$ cat src/rtl/pipe_hazard_ctrl_pkg.sv
// Shared types and constants for the pipeline stall/flush scheduler.
package cpu_pkg;

    typedef enum logic [1:0] {
        ST_IDLE = 2'd0,
        ST_RUN  = 2'd1,
        ST_WAIT = 2'd2,
        ST_HALT = 2'd3
    } state_e;

    localparam logic [31:0] NOP_INSTR     = 32'h0000_0013;
    localparam int          DEFAULT_CNT_W = 32;

    function automatic logic is_active(input state_e s);
        return (s == ST_RUN) || (s == ST_WAIT);
    endfunction

endpackage

$ cat src/rtl/pipe_hazard_ctrl_if.sv
// Hazard-detect inputs and pipeline write-enable outputs of the scheduler.
interface pipe_hazard_ctrl_if;

    logic [4:0] id_rs1_i;
    logic [4:0] id_rs2_i;
    logic       id_use_rs2_i;
    logic       id_branch_taken_i;
    logic [4:0] ex_rd_i;
    logic       ex_memread_i;
    logic       mem_req_i;
    logic       mem_ack_i;

    logic       pc_we_o;
    logic       ifid_we_o;
    logic       ifid_flush_o;
    logic       idex_bubble_o;
    logic       back_we_o;
    logic       stall_o;
    logic       flush_o;

    modport slave (
        input  id_rs1_i, id_rs2_i, id_use_rs2_i, id_branch_taken_i,
        input  ex_rd_i, ex_memread_i, mem_req_i, mem_ack_i,
        output pc_we_o, ifid_we_o, ifid_flush_o, idex_bubble_o,
        output back_we_o, stall_o, flush_o
    );

    modport master (
        output id_rs1_i, id_rs2_i, id_use_rs2_i, id_branch_taken_i,
        output ex_rd_i, ex_memread_i, mem_req_i, mem_ack_i,
        input  pc_we_o, ifid_we_o, ifid_flush_o, idex_bubble_o,
        input  back_we_o, stall_o, flush_o
    );

endinterface

$ cat src/rtl/pipe_hazard_ctrl_sat_counter.sv
// Saturating up-counter with synchronous clear and async active-low reset.
module sat_counter #(
    parameter int W = 32
) (
    input  logic         clk_i,
    input  logic         rst_i,
    input  logic         inc_i,
    input  logic         clear_i,
    output logic [W-1:0] q_o
);

    logic [W-1:0] q_q, q_d;

    always_comb begin
        q_d = q_q;
        if (clear_i)
            q_d = '0;
        else if (inc_i && (q_q != '1))
            q_d = q_q + W'(1);
    end

    always_ff @(posedge clk_i or negedge rst_i) begin
        if (!rst_i)
            q_q <= '0;
        else
            q_q <= q_d;
    end

    assign q_o = q_q;

endmodule

$ cat src/rtl/pipe_hazard_ctrl.sv
// Pipeline stall/flush scheduler: run FSM, load-use/branch priority, saturating stats.
module pipe_hazard_ctrl
    import cpu_pkg::*;
#(
    parameter int CNT_W      = DEFAULT_CNT_W,
    parameter int MAX_CYCLES = 64
) (
    input  logic               clk_i,
    input  logic               rst_i,
    input  logic               start_i,
    pipe_hazard_ctrl_if.slave  hz,
    output logic [1:0]         state_o,
    output logic               done_o,
    output logic [CNT_W-1:0]   stall_cnt_o,
    output logic [CNT_W-1:0]   flush_cnt_o,
    output logic [CNT_W-1:0]   wait_cnt_o,
    output logic [CNT_W-1:0]   cycle_cnt_o
);

    // Budget compare is done at >=32 bits so a narrow counter never aliases MAX_CYCLES-1.
    localparam int CW = (CNT_W > 32) ? CNT_W : 32;

    state_e state_q, state_d;

    logic active;
    logic mem_wait;
    logic freeze;
    logic lu;
    logic budget_hit;
    logic [CW-1:0] cyc_ext;

    logic pc_we, ifid_we, ifid_flush, idex_bubble, back_we, stall, flush;

    assign active   = is_active(state_q);
    assign mem_wait = hz.mem_req_i & ~hz.mem_ack_i;
    assign freeze   = ~active | mem_wait;

    assign lu = hz.ex_memread_i && (hz.ex_rd_i != 5'd0) &&
                ((hz.ex_rd_i == hz.id_rs1_i) ||
                 (hz.id_use_rs2_i && (hz.ex_rd_i == hz.id_rs2_i)));

    assign cyc_ext    = CW'(cycle_cnt_o);
    assign budget_hit = (MAX_CYCLES != 0) && (cyc_ext == CW'(MAX_CYCLES - 1));

    always_comb begin
        state_d = state_q;
        unique case (state_q)
            ST_IDLE: if (start_i) state_d = ST_RUN;
            ST_RUN: begin
                if (budget_hit)    state_d = ST_HALT;
                else if (!start_i) state_d = ST_IDLE;
                else if (mem_wait) state_d = ST_WAIT;
            end
            ST_WAIT: begin
                if (budget_hit)          state_d = ST_HALT;
                else if (!start_i)       state_d = ST_IDLE;
                else if (hz.mem_ack_i)   state_d = ST_RUN;
            end
            ST_HALT: state_d = ST_HALT;
            default: state_d = ST_IDLE;
        endcase
    end

    always_ff @(posedge clk_i or negedge rst_i) begin
        if (!rst_i)
            state_q <= ST_IDLE;
        else
            state_q <= state_d;
    end

    always_comb begin
        pc_we       = 1'b0;
        ifid_we     = 1'b0;
        ifid_flush  = 1'b0;
        idex_bubble = 1'b0;
        back_we     = 1'b0;
        stall       = 1'b0;
        flush       = 1'b0;
        if (!freeze) begin
            back_we = 1'b1;
            if (lu) begin
                // A taken branch here is dropped; it re-resolves once the bubble passes.
                idex_bubble = 1'b1;
                stall       = 1'b1;
            end else begin
                pc_we   = 1'b1;
                ifid_we = 1'b1;
                if (hz.id_branch_taken_i) begin
                    ifid_flush = 1'b1;
                    flush      = 1'b1;
                end
            end
        end
    end

    assign hz.pc_we_o       = pc_we;
    assign hz.ifid_we_o     = ifid_we;
    assign hz.ifid_flush_o  = ifid_flush;
    assign hz.idex_bubble_o = idex_bubble;
    assign hz.back_we_o     = back_we;
    assign hz.stall_o       = stall;
    assign hz.flush_o       = flush;

    assign state_o = state_q;
    assign done_o  = (state_q == ST_HALT);

    sat_counter #(.W(CNT_W)) u_stall_cnt (
        .clk_i   (clk_i),
        .rst_i   (rst_i),
        .inc_i   (stall),
        .clear_i (1'b0),
        .q_o     (stall_cnt_o)
    );

    sat_counter #(.W(CNT_W)) u_flush_cnt (
        .clk_i   (clk_i),
        .rst_i   (rst_i),
        .inc_i   (flush),
        .clear_i (1'b0),
        .q_o     (flush_cnt_o)
    );

    sat_counter #(.W(CNT_W)) u_wait_cnt (
        .clk_i   (clk_i),
        .rst_i   (rst_i),
        .inc_i   (active & mem_wait),
        .clear_i (1'b0),
        .q_o     (wait_cnt_o)
    );

    sat_counter #(.W(CNT_W)) u_cycle_cnt (
        .clk_i   (clk_i),
        .rst_i   (rst_i),
        .inc_i   (active),
        .clear_i (1'b0),
        .q_o     (cycle_cnt_o)
    );

endmodule

$ cat src/flat_wrapper.sv
// flat-port wrapper written by rule: the top's interface ports become plain ports
module pipe_hazard_ctrl_flat import cpu_pkg::*;
#(
    parameter int CNT_W      = DEFAULT_CNT_W,
    parameter int MAX_CYCLES = 64
)
  (clk_i, rst_i, start_i, state_o, done_o, stall_cnt_o, flush_cnt_o, wait_cnt_o, cycle_cnt_o, hz_id_rs1_i, hz_id_rs2_i, hz_id_use_rs2_i, hz_id_branch_taken_i, hz_ex_rd_i, hz_ex_memread_i, hz_mem_req_i, hz_mem_ack_i, hz_pc_we_o, hz_ifid_we_o, hz_ifid_flush_o, hz_idex_bubble_o, hz_back_we_o, hz_stall_o, hz_flush_o);
  pipe_hazard_ctrl_if hz_i ();
  input  logic clk_i;
  input  logic rst_i;
  input  logic start_i;
  output logic [1:0] state_o;
  output logic done_o;
  output logic [CNT_W-1:0] stall_cnt_o;
  output logic [CNT_W-1:0] flush_cnt_o;
  output logic [CNT_W-1:0] wait_cnt_o;
  output logic [CNT_W-1:0] cycle_cnt_o;
  input wire logic [$bits(hz_i.id_rs1_i)-1:0] hz_id_rs1_i;
  input wire logic [$bits(hz_i.id_rs2_i)-1:0] hz_id_rs2_i;
  input wire logic [$bits(hz_i.id_use_rs2_i)-1:0] hz_id_use_rs2_i;
  input wire logic [$bits(hz_i.id_branch_taken_i)-1:0] hz_id_branch_taken_i;
  input wire logic [$bits(hz_i.ex_rd_i)-1:0] hz_ex_rd_i;
  input wire logic [$bits(hz_i.ex_memread_i)-1:0] hz_ex_memread_i;
  input wire logic [$bits(hz_i.mem_req_i)-1:0] hz_mem_req_i;
  input wire logic [$bits(hz_i.mem_ack_i)-1:0] hz_mem_ack_i;
  output wire logic [$bits(hz_i.pc_we_o)-1:0] hz_pc_we_o;
  output wire logic [$bits(hz_i.ifid_we_o)-1:0] hz_ifid_we_o;
  output wire logic [$bits(hz_i.ifid_flush_o)-1:0] hz_ifid_flush_o;
  output wire logic [$bits(hz_i.idex_bubble_o)-1:0] hz_idex_bubble_o;
  output wire logic [$bits(hz_i.back_we_o)-1:0] hz_back_we_o;
  output wire logic [$bits(hz_i.stall_o)-1:0] hz_stall_o;
  output wire logic [$bits(hz_i.flush_o)-1:0] hz_flush_o;
  assign hz_i.id_rs1_i = hz_id_rs1_i;
  assign hz_i.id_rs2_i = hz_id_rs2_i;
  assign hz_i.id_use_rs2_i = hz_id_use_rs2_i;
  assign hz_i.id_branch_taken_i = hz_id_branch_taken_i;
  assign hz_i.ex_rd_i = hz_ex_rd_i;
  assign hz_i.ex_memread_i = hz_ex_memread_i;
  assign hz_i.mem_req_i = hz_mem_req_i;
  assign hz_i.mem_ack_i = hz_mem_ack_i;
  assign hz_pc_we_o = hz_i.pc_we_o;
  assign hz_ifid_we_o = hz_i.ifid_we_o;
  assign hz_ifid_flush_o = hz_i.ifid_flush_o;
  assign hz_idex_bubble_o = hz_i.idex_bubble_o;
  assign hz_back_we_o = hz_i.back_we_o;
  assign hz_stall_o = hz_i.stall_o;
  assign hz_flush_o = hz_i.flush_o;
  pipe_hazard_ctrl #(.CNT_W(CNT_W), .MAX_CYCLES(MAX_CYCLES)) u_core (.clk_i(clk_i), .rst_i(rst_i), .start_i(start_i), .hz(hz_i), .state_o(state_o), .done_o(done_o), .stall_cnt_o(stall_cnt_o), .flush_cnt_o(flush_cnt_o), .wait_cnt_o(wait_cnt_o), .cycle_cnt_o(cycle_cnt_o));
endmodule
$ cat config.mk
export PLATFORM = ihp-sg13g2
export DESIGN_NAME = pipe_hazard_ctrl_flat
export DESIGN_NICKNAME = d
export VERILOG_FILES = /design/src/rtl/pipe_hazard_ctrl_pkg.sv /design/src/rtl/pipe_hazard_ctrl_if.sv /design/src/rtl/pipe_hazard_ctrl_sat_counter.sv /design/src/rtl/pipe_hazard_ctrl.sv /design/src/flat_wrapper.sv
export SDC_FILE = /design/constraint.sdc
export NUM_CORES = 1
export LEC_CHECK = 0
export BUFFER_PORTS_ARGS = -buffer_cell sg13g2_buf_2
export CORE_MARGIN = 20
export CORE_UTILIZATION = 58
export DETAILED_ROUTE_END_ITERATION = 8
export PLACE_DENSITY = 0.85
export SLEW_MARGIN = 40
export SYNTH_ARGS = -nofsm -noshare
export SYNTH_HDL_FRONTEND = slang
export SYNTH_HIERARCHICAL = 1
export SYNTH_SLANG_ARGS = --single-unit
$ cat constraint.sdc
create_clock -name clk_i -period 3.2 [get_ports clk_i]
set_input_delay 0.16 -clock clk_i [delete_from_list [all_inputs] [get_ports clk_i]]
set_output_delay 0.16 -clock clk_i [all_outputs]
set_load 0.005 [all_outputs]
$ cat ihp-sg13g2_excerpts/config.mk
# Excerpt of ihp-sg13g2/config.mk
# The design's config.mk overrides what is set with ?=.
export DONT_USE_CELLS += \
sg13g2_lgcp_1 \
sg13g2_sighold \
sg13g2_slgcp_1 \
sg13g2_dfrbp_2
export MIN_ROUTING_LAYER    ?= Metal2
export MAX_ROUTING_LAYER    ?= Metal5
$ cat ihp-sg13g2_excerpts/tech.lef
# Excerpt of ihp-sg13g2/lef/sg13g2_tech.lef
LAYER Metal1
  TYPE ROUTING ;
  DIRECTION HORIZONTAL ;
  PITCH 0.42 ;
  WIDTH 0.16 ;
END Metal1
LAYER Metal2
  TYPE ROUTING ;
  DIRECTION VERTICAL ;
  PITCH 0.48 ;
  WIDTH 0.20 ;
END Metal2
LAYER Metal3
  TYPE ROUTING ;
  DIRECTION HORIZONTAL ;
  PITCH 0.42 ;
  WIDTH 0.20 ;
END Metal3
LAYER Metal4
  TYPE ROUTING ;
  DIRECTION VERTICAL ;
  PITCH 0.48 ;
  WIDTH 0.20 ;
END Metal4
LAYER Metal5
  TYPE ROUTING ;
  DIRECTION HORIZONTAL ;
  PITCH 0.42 ;
  WIDTH 0.20 ;
END Metal5
# Excerpt of ihp-sg13g2/lef/sg13g2_stdcell.lef
SITE CoreSite
  CLASS CORE ;
  SIZE 0.48 BY 3.78 ;
END CoreSite
$ cat ihp-sg13g2_excerpts/setRC.tcl
# Excerpt of ihp-sg13g2/setRC.tcl
# kohm/um and pF/um, for estimates until the routed wires are extracted.
set_layer_rc -layer Metal2 -resistance 2.53519E-03 -capacitance 1.69121E-04
set_layer_rc -layer Metal3 -resistance 1.54329E-03 -capacitance 1.82832E-04
set_layer_rc -layer Metal4 -resistance 6.31424E-04 -capacitance 1.66454E-04
set_layer_rc -layer Metal5 -resistance 6.84051E-04 -capacitance 8.57431E-05
set_wire_rc -signal -resistance 2.07259E-03 -capacitance 1.73072E-04
set_wire_rc -clock -resistance 2.48603E-03 -capacitance 1.44812E-04
$ cat ihp-sg13g2_excerpts/cells.lib
/* Excerpt of the cell library that the flow read, with its values unchanged. Cells: for some kinds
   of gate, the type with the most total area after synthesis of the first run. It also covers part
   of the worst setup path after synthesis of the first run. Delay tables are given for some arcs of
   that path, cut to the rows and columns near its slews and loads. Of an arc's conditions, only
   those that set its delay on the path are kept. The other tables are samples, cut to their first
   index points. Other cells, attributes and tables are omitted. */
/* ihp-sg13g2/lib/sg13g2_stdcell_typ_1p20V_25C.lib */
library (sg13g2_stdcell_typ_1p20V_25C) {
  delay_model : table_lookup;
  capacitive_load_unit (1,pf);
  leakage_power_unit : "1pW";
  time_unit : "1ns";
  voltage_unit : "1V";
  nom_temperature : 25;
  nom_voltage : 1.2;
  operating_conditions (sg13g2_stdcell_typ_1p20V_25C) {
    process : 1;
    temperature : 25;
    voltage : 1.2;
  }
  power_lut_template (POWER_7x7ds1) {
    variable_1 : input_transition_time;
    variable_2 : total_output_net_capacitance;
  }
  lu_table_template (TIMING_DELAY_7x7ds1) {
    variable_1 : input_net_transition;
    variable_2 : total_output_net_capacitance;
  }
  power_lut_template (passive_POWER_7x1ds1) {
    variable_1 : input_transition_time;
  }
  cell (sg13g2_a21oi_1) {
    area : 9.072;
    cell_leakage_power : 114.477;
    pin (Y) {
      direction : "output";
      function : "!((A1*A2)+B1)";
    }
    pin (A1) {
      direction : "input";
      capacitance : 0.00301392;
    }
    pin (A2) {
      direction : "input";
      capacitance : 0.00304949;
    }
    pin (B1) {
      direction : "input";
      capacitance : 0.00287829;
    }
  }
  cell (sg13g2_a21oi_2) {
    area : 14.5152;
    pin (Y) {
      direction : "output";
      function : "!((A1*A2)+B1)";
      timing () {
        related_pin : "A2";
        timing_sense : negative_unate;
        timing_type : combinational;
        cell_rise (TIMING_DELAY_7x7ds1) {
          index_1 ("0.0186, 0.0966, 0.174");
          index_2 ("0.001, 0.0468");
          values ( \
            "0.0509954, 0.185723", \
            "0.0785486, 0.218856", \
            "0.0945351, 0.246691" \
          );
        }
      }
    }
    pin (A1) {
      direction : "input";
      capacitance : 0.00581304;
    }
    pin (A2) {
      direction : "input";
      capacitance : 0.00608028;
    }
    pin (B1) {
      direction : "input";
      capacitance : 0.00564011;
    }
  }
  cell (sg13g2_and4_1) {
    area : 14.5152;
    cell_leakage_power : 151.909;
    pin (X) {
      direction : "output";
      function : "(A*B*C*D)";
      timing () {
        related_pin : "D";
        timing_sense : positive_unate;
        timing_type : combinational;
        cell_rise (TIMING_DELAY_7x7ds1) {
          index_1 ("0.0186, 0.0966, 0.174");
          index_2 ("0.001, 0.0234");
          values ( \
            "0.139669, 0.222515", \
            "0.167619, 0.250848", \
            "0.188147, 0.272422" \
          );
        }
      }
      internal_power () {
        related_pin : "D";
        rise_power (POWER_7x7ds1) {
          index_1 ("0.0186, 0.0966, 0.174");
          index_2 ("0.001, 0.0234, 0.039");
          values ( \
            "0.012139, 0.0124247, 0.0124699", \
            "0.011903, 0.0122622, 0.0122969", \
            "0.0118973, 0.0121111, 0.0121731" \
          );
        }
      }
    }
    pin (A) {
      direction : "input";
      capacitance : 0.00236977;
    }
    pin (B) {
      direction : "input";
      capacitance : 0.00249579;
    }
    pin (C) {
      direction : "input";
      capacitance : 0.00249119;
    }
    pin (D) {
      direction : "input";
      capacitance : 0.00249915;
    }
  }
  cell (sg13g2_dfrbpq_1) {
    area : 48.9888;
    cell_leakage_power : 510.516;
    pin (Q) {
      direction : "output";
      function : "IQ";
    }
    pin (CLK) {
      direction : "input";
      capacitance : 0.00276968;
      internal_power () {
        rise_power (passive_POWER_7x1ds1) {
          index_1 ("0.0186, 0.0966");
          values ( \
            "0.0110468, 0.0106605" \
          );
        }
      }
    }
    pin (D) {
      direction : "input";
      capacitance : 0.00141962;
    }
    pin (RESET_B) {
      direction : "input";
      capacitance : 0.00508666;
    }
    ff (IQ,IQN) {
      clear : "RESET_B'";
      clocked_on : "CLK";
      next_state : "D";
    }
  }
  cell (sg13g2_mux2_1) {
    area : 18.144;
    pin (X) {
      direction : "output";
      function : "(!S*A0)+(S*A1)";
      timing () {
        related_pin : "S";
        timing_sense : negative_unate;
        timing_type : combinational;
        when : "(A0 * !A1)";
        cell_fall (TIMING_DELAY_7x7ds1) {
          index_1 ("0.0186, 0.0966, 0.174");
          index_2 ("0.001, 0.0234");
          values ( \
            "0.138607, 0.204684", \
            "0.171992, 0.237997", \
            "0.193266, 0.259153" \
          );
        }
      }
    }
    pin (A0) {
      direction : "input";
      capacitance : 0.00278055;
    }
    pin (A1) {
      direction : "input";
      capacitance : 0.00288461;
    }
    pin (S) {
      direction : "input";
      capacitance : 0.00505031;
    }
  }
  cell (sg13g2_nand3_1) {
    area : 9.072;
    pin (Y) {
      direction : "output";
      function : "!(A*B*C)";
      timing () {
        related_pin : "B";
        timing_sense : negative_unate;
        timing_type : combinational;
        cell_fall (TIMING_DELAY_7x7ds1) {
          index_1 ("0.0966, 0.174");
          index_2 ("0.001, 0.0234");
          values ( \
            "0.0793009, 0.223065", \
            "0.0964369, 0.254611" \
          );
        }
      }
    }
    pin (A) {
      direction : "input";
      capacitance : 0.00287977;
    }
    pin (B) {
      direction : "input";
      capacitance : 0.00300949;
    }
    pin (C) {
      direction : "input";
      capacitance : 0.00297917;
    }
  }
  cell (sg13g2_nor2_1) {
    area : 7.2576;
    cell_leakage_power : 82.9235;
    pin (Y) {
      direction : "output";
      function : "!(A+B)";
    }
    pin (A) {
      direction : "input";
      capacitance : 0.00304068;
    }
    pin (B) {
      direction : "input";
      capacitance : 0.00291906;
    }
  }
  cell (sg13g2_nor4_1) {
    area : 10.8864;
    pin (Y) {
      direction : "output";
      function : "!(A+B+C+D)";
      timing () {
        related_pin : "A";
        timing_sense : negative_unate;
        timing_type : combinational;
        cell_rise (TIMING_DELAY_7x7ds1) {
          index_1 ("0.0186, 0.0966");
          index_2 ("0.001, 0.0234");
          values ( \
            "0.11587, 0.382602", \
            "0.141161, 0.408673" \
          );
        }
      }
    }
    pin (A) {
      direction : "input";
      capacitance : 0.00298675;
    }
    pin (B) {
      direction : "input";
      capacitance : 0.003003;
    }
    pin (C) {
      direction : "input";
      capacitance : 0.00297233;
    }
    pin (D) {
      direction : "input";
      capacitance : 0.00283259;
    }
  }
  cell (sg13g2_xor2_1) {
    area : 14.5152;
    pin (X) {
      direction : "output";
      function : "(A^B)";
      timing () {
        related_pin : "A";
        timing_sense : positive_unate;
        timing_type : combinational;
        when : "!B";
        cell_fall (TIMING_DELAY_7x7ds1) {
          index_1 ("0.0186, 0.0966");
          index_2 ("0.001, 0.0234");
          values ( \
            "0.0876569, 0.14919", \
            "0.116582, 0.179129" \
          );
        }
      }
    }
    pin (A) {
      direction : "input";
      capacitance : 0.00574527;
    }
    pin (B) {
      direction : "input";
      capacitance : 0.00513561;
    }
  }
}
# Word level (Yosys, flattened, before mapping)
# Cells that the tools add are included.
[word_totals]
out_inout_bits = 138
reg_bits = 130
wordCells = 55
[classes]
mux = 16
add_sub_neg = 4
eq_ne = 13
reduce_logical = 12
bitwise = 5
[op_table]
columns = ["cell", "count"]
rows = [
  ["32-bit by 1-bit adder with 32-bit output, second input constant", 4],
  ["32-bit != test, second input constant", 4],
  ["32-bit by 6-bit equality test with 1-bit output, second input constant", 1],
  ["2-bit 2-to-1 mux", 7],
  ["5-bit equality test", 2],
  ["1-bit 2-to-1 mux", 8],
  ["2-bit one-hot mux with 4 select lines", 1],
  ["1-bit logical AND", 7],
  ["5-bit nonzero test", 1],
  ["2-bit equality test, second input constant", 2],
  ["4-bit by 2-bit != test with 1-bit output, second input constant", 1],
  ["4-bit by 3-bit != test with 1-bit output, second input constant", 1],
  ["3-bit AND reduction", 1],
  ["1-bit bitwise AND", 2],
  ["2-bit by 1-bit equality test with 1-bit output, second input constant", 1],
  ["2-bit zero test", 1],
  ["1-bit logical OR", 2],
  ["2-bit != test, second input constant", 1],
  ["1-bit inverter", 2],
  ["1-bit bitwise OR", 1],
]

# Longest topological paths before layout
# Gate-level depths: netlist of the first run.
[logic_depth]
ltp_word = 7
ltp_mapped = 11
mapped_depth_nobuf = 10

# Modules after synthesis
# Netlist of the first run, hierarchy kept.
[by_module_without_submodules]
columns = ["mod", "area_per_inst_um2", "cells_each", "n_inst", "seq_area_each_um2"]
rows = [
  ["sat_counter", 3155.2, 190, 4, 1567.6],
  ["pipe_hazard_ctrl", 702.2, 58, 1, 98.0],
]

# Least setup slack after synthesis of the first run
# Ideal clock, no wire load.
[synth_path]
path_type = "input port to flip-flop"
from = "input hz_ex_rd_i[0]"
to = "register u_core.u_stall_cnt.q_q[24], in the netlist u_core/u_stall_cnt/q_o[24]"
path_slack_ns = 1.388
n_path_buf = 1
path_stages = 11
setup_time_ns = 0.122
arrival_time_ns = 1.690
required_ns = 3.078
cell_sequence = "xor2_1 -> nor4_1 -> nand3_1 -> a21oi_2 -> and2_1 -> and4_1 -> nand4_1 -> buf_2 -> nor3_2 -> and4_1 -> mux2_1"
[synth_via]
elab_chain_len = 7
[synth_rtl]
columns = ["element", "line_no", "text"]
rows = [
  ["start: declaration", "flat_wrapper.sv:22", "input wire logic [$bits(hz_i.ex_rd_i)-1:0] hz_ex_rd_i;"],
  ["5-bit equality test", "pipe_hazard_ctrl.sv:40", "(hz.id_use_rs2_i && (hz.ex_rd_i == hz.id_rs2_i)));"],
  ["1-bit logical AND", "pipe_hazard_ctrl.sv:40", ""],
  ["1-bit logical OR", "pipe_hazard_ctrl.sv:39", "((hz.ex_rd_i == hz.id_rs1_i) ||"],
  ["1-bit logical AND *", "pipe_hazard_ctrl.sv:38", "assign lu = hz.ex_memread_i && (hz.ex_rd_i != 5'd0) &&"],
  ["1-bit 2-to-1 mux * (2 in series)", "-", ""],
  ["via hz_idex_bubble_o", "flat_wrapper.sv:29", "output wire logic [$bits(hz_i.idex_bubble_o)-1:0] hz_idex_bubble_o;"],
  ["1-bit logical AND *", "pipe_hazard_ctrl_sat_counter.sv:18", "else if (inc_i && (q_q != '1))"],
  ["end signal: assignment", "pipe_hazard_ctrl_sat_counter.sv:26", "q_q <= q_d;"],
  ["end: declaration", "pipe_hazard_ctrl_sat_counter.sv:12", "logic [W-1:0] q_q, q_d;"],
]
# Mark *: on every way through the listed nets, which the timed path passes. The rest lies on a longest branch.
# A chain may end at the register's enable or synchronous reset.

# Final worst setup path of the first run
[layout_path]
from = "register u_core.state_q[0], in the netlist u_core/state_o[0]"
to = "register u_core.u_flush_cnt.q_q[24], in the netlist u_core/u_flush_cnt/q_o[24]"
[layout_via]
elab_chain_len = 6
[layout_rtl]
columns = ["element", "line_no", "text"]
rows = [
  ["start: declaration", "pipe_hazard_ctrl.sv:23", "state_e state_q, state_d;"],
  ["start signal: assignment", "pipe_hazard_ctrl.sv:68", "state_q <= state_d;"],
  ["2-bit by 1-bit equality test with 1-bit output / 2-bit equality test (equally long branches)", "pipe_hazard_ctrl_pkg.sv:15", "return (s == ST_RUN) || (s == ST_WAIT);"],
  ["1-bit logical OR *", "pipe_hazard_ctrl_pkg.sv:15", ""],
  ["1-bit inverter *", "pipe_hazard_ctrl.sv:36", "assign freeze = ~active | mem_wait;"],
  ["1-bit bitwise OR *", "pipe_hazard_ctrl.sv:36", ""],
  ["1-bit 2-to-1 mux *", "pipe_hazard_ctrl.sv:79", "if (!freeze) begin"],
  ["1-bit logical AND *", "pipe_hazard_ctrl_sat_counter.sv:18", ""],
  ["end signal: assignment", "pipe_hazard_ctrl_sat_counter.sv:26", ""],
  ["end: declaration", "pipe_hazard_ctrl_sat_counter.sv:12", ""],
]
# Mark *: on every way between the ends. The rest lies on a longest branch, timed or not.

# Cells and area after synthesis of the first run, for the excerpt's cell types
[synth_cells_by_type]
columns = ["lib_cell", "count", "area_um2"]
rows = [
  ["dfrbpq_1", 130, 6368.5],
  ["and4_1", 48, 696.7],
  ["nor2_1", 89, 645.9],
  ["a21oi_1", 64, 580.6],
  ["nand3_1", 42, 381.0],
  ["mux2_1", 16, 290.3],
  ["nor4_1", 24, 261.3],
  ["xor2_1", 7, 101.6],
  ["a21oi_2", 1, 14.5],
  ["types not in the excerpt (22)", 397, 3982.6],
  ["all cells", 818, 13323.1],
]

# Cell delays on the worst setup path before layout of the first run
# Ideal clock, no wire load.
[synth_launch]
path_type = "input port to flip-flop"
port_arrival_ns = 0.1600
[synth_arcs]
columns = ["lib_cell", "pins", "edge_in_out", "input_slew_ns", "fanout", "load_pF", "cell_delay_ns", "t_out_ns"]
rows = [
  ["xor2_1", "A->X", "fall->fall", 0.0000, 1, 0.0030, 0.0863, 0.2463],
  ["nor4_1", "A->Y", "fall->rise", 0.0369, 1, 0.0031, 0.1470, 0.3933],
  ["nand3_1", "B->Y", "rise->fall", 0.1164, 1, 0.0060, 0.1165, 0.5098],
  ["a21oi_2", "A2->Y", "fall->rise", 0.0835, 3, 0.0086, 0.0970, 0.6068],
  ["and2_1", "B->X", "rise->rise", 0.0662, 5, 0.0160, 0.1361, 0.7429],
  ["and4_1", "D->X", "rise->rise", 0.0785, 4, 0.0118, 0.2014, 0.9443],
  ["nand4_1", "C->Y", "rise->fall", 0.0730, 1, 0.0026, 0.1098, 1.0541],
  ["buf_2", "A->X", "fall->fall", 0.0782, 10, 0.0358, 0.1362, 1.1903],
  ["nor3_2", "B->Y", "fall->rise", 0.0669, 5, 0.0167, 0.1512, 1.3415],
  ["and4_1", "D->X", "rise->rise", 0.1465, 1, 0.0051, 0.1962, 1.5377],
  ["mux2_1", "S->X", "rise->fall", 0.0477, 1, 0.0014, 0.1523, 1.6900],
]
[synth_path_end]
arrival_time_ns = 1.6900
required_ns = 3.0783
path_slack_ns = 1.3883

==> impl_metrics.ini, run 1 <==
[die]
num_rows = 39
taps = 0
core_um2 = 22300
die_h_um = 192
dieArea_um2 = 36700
die_w_um = 192
num_io_pins = 161
initial_core_util = 0.598

[critical_path]
ff2ff_path_depth = 10
crit_start = u_core/state_o[0]$_DFFE_PN0P_
cp-end-kind = flop
crit_fanout = 8
reg2reg_from = u_core/state_o[0]$_DFFE_PN0P_
worst_path_max_delay_cell = and4_1
cp_cell_sequence = xnor2_1 -> nor2_1 -> nand2_1 -> nor2_1 -> and4_1 -> nand4_1 -> buf_1 -> nor3_2 -> and4_1 -> mux2_1
slowest_delay_ns = 0.27
worstPathRequired_ns = 3.45
cp.arrival_ns = 2.45
startpoint_type = flop
rrSetupSlack_ns = 1.0
worstSetupPathType = reg2reg

[power_and_ir_drop]
p_total_mw = 4.40
powerDensity_nw_per_um2 = 273
vdd_ir_drop_max_v = 0.00518
p_leak_nw = 498

[yosys]
seq_area_frac_synth = 0.478
ys.flop_type = dfrbpq_1
avgSynthCellArea_um2 = 16.3
postSynthCellCount = 818
synth_top_area_frac = 0.478
synthTopCellsByArea = dfrbpq_1, and4_1, nor2_1
synthDistinctLibCells = 31
ys_ff_latch = 130
synth_area_um2 = 13300
yosys.area.top_type = dfrbpq_1
yosysWarningCount = 8

[timing]
period_share = 0.688
slew_headroom = 0.850
drv_fanout = 1
fin_crit_ns = 2.20
worst_slew_pin_slew_ns = 0.376
fmax_ghz = 0.454
fin_worst_skew_ns = 0.00741
rsz0062_at_grt = false
setup_tns_ns = 0
hold_viol = 0
setup_viol = 0
drv_slew = 0

[job]
maxCapViolations = 0

[routing]
vias = 6707
drt-initial-drc-count = 410
first_pass_iters = 5
via_per_inst = 6.59
final_antenna_net_count = 0
avgRoutedWirePerCell_um = 27.6
wl_mm = 28.1
route.detailed.drc = 0

[clock_network]
clock_latency_ns = 0.37
cts_buffers = 49
root_buffer = buf_8
cts_tree = built
cts_max_path_buffers = 3
clock_sinks = 130
ctsResizeCount = 0
h-tree-depth = 5
path_clk_slew_ns = 0.03

[worst_hold_path]
hold_start = hz_mem_ack_i
hp-class = in2reg
holdPathStages = 3

[layout]
diodes = 0
nFillCells = 976
final_nets = 1041
syn_to_final_growth_pct = 20.9
drive_gt1_frac = 0.225

[global_routing]
grt_max_degree = 34
gr-total-overflow = 0
grt_pass1_wl_mm = 44.2
antenna_found_initial = 0
grt_pass1_vias = 6626
grtUsageTotal = 0.103

[outcome]
outcome = finished with violations
violations = fanout limit

[placed_design]
portBuffers = 160
hpwl_mm = 20.7
gp_congestion = 0.565
synth_stat cells, types with 5 or more instances:
cell,count
or3_1,8
nand2_1,38
a21o_1,5
a221oi_1,5
inv_1,36
o21ai_1,40
nor3_2,8
nor4_1,24
and2_1,34
or4_1,5
xnor2_1,40
nor3_1,53
buf_2,8
dfrbpq_1,130
nor2_1,89
nor2b_1,35
mux2_1,16
nand3_1,42
nor4_2,7
nand4_1,31
and4_1,48
xor2_1,7
a21oi_1,64
buf_1,23
what timing repair did:
action / CTS / global route
hold buffers: 1 / 0
setup buffers: 0 / 0
hold endpoints to repair: 1 / 0
path summary, 6_finish.rpt:
kind / end
min in group asynchronous: u_core/u_flush_cnt/q_o[25]$_DFFE_PN0P_
worst max-delay path: u_core/u_flush_cnt/q_o[24]$_DFFE_PN0P_
max in group asynchronous: u_core/u_wait_cnt/q_o[6]$_DFFE_PN0P_
worst max register to register: u_core/u_flush_cnt/q_o[24]$_DFFE_PN0P_
worst min register to register: u_core/u_wait_cnt/q_o[14]$_DFFE_PN0P_
worst min-delay path: u_core/state_o[0]$_DFFE_PN0P_
cell usage in the layout, fill, tap and decap left out:
| cell type | Yosys | final |
|---|---|---|
| buf_2 | 8 | 160 |
| dfrbpq_1 | 130 | 130 |
| nor2_1 | 89 | 89 |
| a21oi_1 | 64 | 64 |
| nor3_1 | 53 | 53 |
| and4_1 | 48 | 48 |
| nand3_1 | 42 | 42 |
| xnor2_1 | 40 | 40 |
| o21ai_1 | 40 | 40 |
| inv_1 | 36 | 38 |
| nand2_1 | 38 | 38 |
| nor2b_1 | 35 | 35 |
| and2_1 | 34 | 34 |
| buf_8 | 4 | 33 |
| nand4_1 | 31 | 31 |
| nor4_1 | 24 | 24 |
| buf_1 | 23 | 24 |
| buf_16 | 0 | 16 |
| mux2_1 | 16 | 16 |
| nor3_2 | 8 | 8 |
| or3_1 | 8 | 8 |
| xor2_1 | 7 | 7 |
| nor4_2 | 7 | 7 |
| or4_1 | 5 | 5 |
| a21o_1 | 5 | 5 |
| a221oi_1 | 5 | 5 |
| tielo | 1 | 4 |
| and3_1 | 4 | 4 |
| or2_2 | 4 | 4 |
| nand2b_1 | 4 | 4 |
| dlygate4sd3_1 | 0 | 1 |
| a21oi_2 | 1 | 1 |
per-layer routing:
metal / wire [µm] / share of wire / global-route usage / vias to the layer above
Metal1: - / - / - / 3432
Metal4: 732 / 0.026 / 0.00148 / 3
Metal3: 12100 / 0.43 / 0.154 / 129
Metal2: 15200 / 0.54 / 0.270 / 3143
Metal5: 21 / 0.00075 / 0 / -
critical path: cells and delay by family (launching register included):
kind	cells	cell delay (ns)
flip-flops	1	0.22
buffers and inverters	1	0.21
AND/OR/NAND/NOR	7	1.37
multiplexers	1	0.16
XOR/XNOR	1	0.14
registers in the layout (all words and copies together), names as in the netlist:
name,cells
u_core/u_flush_cnt/q_o,32
u_core/u_cycle_cnt/q_o,32
u_core/u_wait_cnt/q_o,32
u_core/state_o,2
u_core/u_stall_cnt/q_o,32
kinds of logic (layout without fill, tap and decap cells):
family          count (synthesis)  in the layout  synth area share
xor+xnor                       47             47            0.0512
other cells                     1              4          0.000545
flops                         130            130             0.478
buf+inv                        75            272            0.0441
simple gates                  434            434             0.322
compound gates                115            115            0.0821
mux                            16             16            0.0218
final cells by class:
class	count	area, µm²	area share
inverter	36	196	0.0122
multi-input combinational	612	6360	0.395
clock buffer	49	1500	0.0934
sequential	130	6370	0.395
tie	4	29.0	0.00180
clock inverter	2	10.9	0.000676
timing repair buffer	185	1640	0.102
metrics by stage:
stage / std cells / setup slack [ns] / cell area (µm²) / hold slack, ns / util
2_1_floorplan: 821 / 1.39 / 13300 / 0.257 / -
3_3_place_gp: 966 / 0.839 / 14600 / 0.297 / 0.654
3_5_place_dp: 966 / 0.790 / 14600 / 0.306 / 0.654
4_1_cts: 1018 / 1.01 / 16100 / 0.00649 / 0.723
5_1_grt: 1018 / 0.800 / 16100 / 0.0211 / 0.723
6_report: 1018 / 0.997 / 16100 / 0.0292 / 0.723
report_power, final:
group          switching [mW]  internal, mW
registers             0.00726          2.21
logic                  0.0690        0.0331
clock network           0.599          1.48
total                   0.675          3.73
Power figures use the tool's default switching activity.
==> inputs of run 2 (changes only) <==
--- a/config.mk
+++ b/config.mk
@@ -5,11 +5,12 @@
 export SDC_FILE = /design/constraint.sdc
 export NUM_CORES = 1
 export LEC_CHECK = 0
+export ABC_AREA = 1
 export BUFFER_PORTS_ARGS = -buffer_cell sg13g2_buf_2
 export CORE_MARGIN = 20
-export CORE_UTILIZATION = 58
+export CORE_UTILIZATION = 57
 export DETAILED_ROUTE_END_ITERATION = 8
-export PLACE_DENSITY = 0.85
+export PLACE_DENSITY = 0.82
 export SLEW_MARGIN = 40
 export SYNTH_ARGS = -nofsm -noshare
 export SYNTH_HDL_FRONTEND = slang
==> constraint.sdc (replaced) <==
create_clock -name clk_i -period 2.28 [get_ports clk_i]
set_input_delay 0.114 -clock clk_i [delete_from_list [all_inputs] [get_ports clk_i]]
set_output_delay 0.114 -clock clk_i [all_outputs]
set_load 0.005 [all_outputs]
==> run 2 against run 1 <==
The run ends with fanout limit, setup timing unresolved. Total power up 80%. Design area up 38%. Clock power up 49%. Via count up 78%. Sequential share of layout area down 11 points. Register-to-register slack worse by 2.0 ns. Critical endpoint is now u_core/u_flush_cnt/q_o[23]$_DFFE_PN0P_.
==> impl_metrics.ini, run 2 <==
[critical_path]
worstSetupPathType = reg2reg
worstPathRequired_ns = 2.53
slowest_delay_ns = 0.21
startpoint_type = flop
ff2ff_path_depth = 22
cp-end-kind = flop
worst_path_max_delay_cell = dfrbpq_2
reg2reg_from = u_core/u_flush_cnt/q_o[1]$_DFFE_PN0P_
crit_fanout = 7
cp_cell_sequence = nand2_2 -> nor3_2 -> nand4_1 -> buf_2 -> nor3_2 -> nand4_1 -> nor3_2 -> nand4_1 -> buf_2 -> nor3_2 -> nand4_1 -> buf_2 -> nor3_2 -> nand4_1 -> nor3_2 -> nand3_1 -> nand2_2 -> buf_2 -> buf_8 -> buf_8 -> nand3_1 -> nand2_1
cp.arrival_ns = 3.49
cp_common_cell = nor3_2
r2r-end = u_core/u_flush_cnt/q_o[23]$_DFFE_PN0P_
rrSetupSlack_ns = -0.96

[yosys]
yosys.area.top_type = dfrbpq_1
seq_area_frac_synth = 0.431
synth_area_um2 = 14800
postSynthCellCount = 1170
synthTopCellsByArea = dfrbpq_1, nand2_1, nor2_1
yosysWarningCount = 8
synthTopCellsByCount = nand2_1, nor2_1, inv_1
synth_top_area_frac = 0.431
avgSynthCellArea_um2 = 12.6
ys_ff_latch = 130
synth_most_common_cell = nand2_1
ys.flop_type = dfrbpq_1
synthDistinctLibCells = 25

[timing]
period_share = 1.42
fin_crit_ns = 3.24
hold_viol = 0
slew_headroom = 0.842
drv_fanout = 1
drv_slew = 0
fin_worst_skew_ns = 0.0141
setup_viol = 128
fmax_ghz = 0.309
setup_ws_ns = -0.958
worst_slew_pin_slew_ns = 0.397
setup_tns_ns = -79.85
rsz0062_at_grt = true

[worst_hold_path]
hold_start = start_i
hp-class = in2reg
holdPathStages = 5
hold_end = u_core/state_o[1]$_DFFE_PN0P_

[power_and_ir_drop]
p_comb_frac = 0.204
pwr-share-clk = 0.390
powerDensity_nw_per_um2 = 357
p_leak_nw = 411
p_switching_mw = 1.81
sw_frac_of_total = 0.228
seq_power_share = 0.406
vdd_ir_drop_max_v = 0.00807
power.internal_mw = 6.12

[die]
num_io_pins = 161
taps = 0
die_w_um = 201
dieArea_um2 = 40400
num_rows = 41
die_h_um = 201
initial_core_util = 0.593
core_um2 = 24900

[clock_network]
h-tree-depth = 5
clock_latency_ns = 0.38
ctsHoldBuffers = 0
cts_tree = built
cts_max_path_buffers = 3
clock_sinks = 130
root_buffer = buf_8
cts_buffers = 49
path_clk_slew_ns = 0.03

[routing]
final_antenna_net_count = 0
wl_metal2_mm = 25.5
avgRoutedWirePerCell_um = 33.0
via_per_inst = 6.93
first_pass_iters = 5
vias = 11960
drt-initial-drc-count = 1518
metal3_length_mm = 20.3
route.detailed.drc = 0
wl_metal4_mm = 11.1
wl_mm = 57.0
top_layer = Metal5

[placed_design]
gp_congestion = 0.526
dp_slack_ns = -0.296
portBuffers = 160
hpwl_mm = 25.3

[layout]
nFillCells = 643
final_nets = 1743
drive_gt1_frac = 0.320
syn_to_final_growth_pct = 50.2
final_common_cell = buf_1
final_cell_mix = buf_1, nand2_2, buf_2, nor2_1, nand2_1
diodes = 0

[outcome]
outcome = finished with violations
violations = fanout limit, setup timing

[global_routing]
grt_max_degree = 36
grt_pass1_wl_mm = 71.5
gr-total-overflow = 0
grt_pass1_vias = 10035
antenna_found_initial = 0
grtUsageTotal = 0.154

[job]
maxCapViolations = 0
## run 2: changes by cell type after synthesis, sizes merged, moves of 16 or more
cell / before / now
mux2: 16 / 0
nor4: 31 / 6
inv: 36 / 137
nor2b: 35 / 7
nand2: 38 / 331
and4: 48 / 0
nand3: 42 / 132
xnor2: 40 / 5
nor2: 89 / 175
and2: 34 / 0
o21ai: 40 / 3
a21oi: 65 / 10
nor3: 61 / 139
## run 2: final cells by class
| type | count | area (µm²) | area share |
|---|---|---|---|
| inverter | 137 | 767 | 0.0346 |
| multi-input combinational | 855 | 8070 | 0.364 |
| sequential | 130 | 6390 | 0.288 |
| clock inverter | 2 | 10.9 | 0.000491 |
| timing repair buffer | 535 | 5320 | 0.240 |
| tie | 12 | 87.1 | 0.00392 |
| clock buffer | 54 | 1540 | 0.0694 |
## run 2: worst max path at each step
stage	from	end	slack (ns)	cells after the start
floorplan	u_core/u_cycle_cnt/q_o[0]$_DFFE_PN0P_	u_core/u_cycle_cnt/q_o[19]$_DFFE_PN0P_	-0.43	18
global placement	u_core/u_stall_cnt/q_o[1]$_DFFE_PN0P_	u_core/u_stall_cnt/q_o[27]$_DFFE_PN0P_	-0.17	18
detailed placement	u_core/u_stall_cnt/q_o[1]$_DFFE_PN0P_	u_core/u_stall_cnt/q_o[27]$_DFFE_PN0P_	-0.30	18
CTS	u_core/u_stall_cnt/q_o[1]$_DFFE_PN0P_	u_core/u_stall_cnt/q_o[27]$_DFFE_PN0P_	-0.25	18
global route	u_core/u_flush_cnt/q_o[1]$_DFFE_PN0P_	u_core/u_flush_cnt/q_o[23]$_DFFE_PN0P_	-0.98	22
finish	u_core/u_flush_cnt/q_o[1]$_DFFE_PN0P_	u_core/u_flush_cnt/q_o[23]$_DFFE_PN0P_	-0.96	22
## run 2: stage by stage
step	utilization	instances	hold WS, ns	instance area (µm²)	power (mW)
after floorplan	-	1181	0.211	15200	3.71
after global placement	0.707	1444	0.301	17600	4.16
after detailed placement	0.707	1444	0.304	17600	4.18
after CTS	0.859	1707	0.0540	21400	7.50
after global routing	0.890	1725	0.0587	22200	8.07
final	0.890	1725	0.0508	22200	7.92
## run 2: logic make-up after synthesis
kind of cell / count (synthesis) / synth area share
xor+xnor: 15 / 0.0147
compound gates: 13 / 0.00835
flops: 130 / 0.431
other cells: 1 / 0.000491
buf+inv: 184 / 0.0751
simple gates: 827 / 0.470
## run 2: timing repair
item,CTS,global route
pin swaps,20,59
endpoints found under the setup margin,124,128
setup buffers,212,59
gates resized for setup,106,146
cloned,0,0
## run 2: per-layer routing
layer	up-vias	GRT usage
Metal5	-	0
Metal4	44	0.0385
Metal3	1443	0.201
Metal2	5515	0.403
Metal1	4958	-
## run 2: critical path, delay by kind of cell, from the launching register on
| family | cells | cell delay [ns] |
|---|---|---|
| buffers and inverters | 6 | 0.67 |
| DFF | 1 | 0.21 |
| and+or+nand+nor | 16 | 2.21 |
## run 2: power groups by stage
stage | Combinational (mW) | Sequential [mW] | Clock [mW]
final | 1.62 | 3.22 | 3.09
after global routing | 1.68 | 3.22 | 3.18
after CTS | 1.31 | 3.22 | 2.98
after detailed placement | 0.940 | 3.24 | 0
after global placement | 0.925 | 3.24 | 0
after floorplan | 0.455 | 3.25 | 0
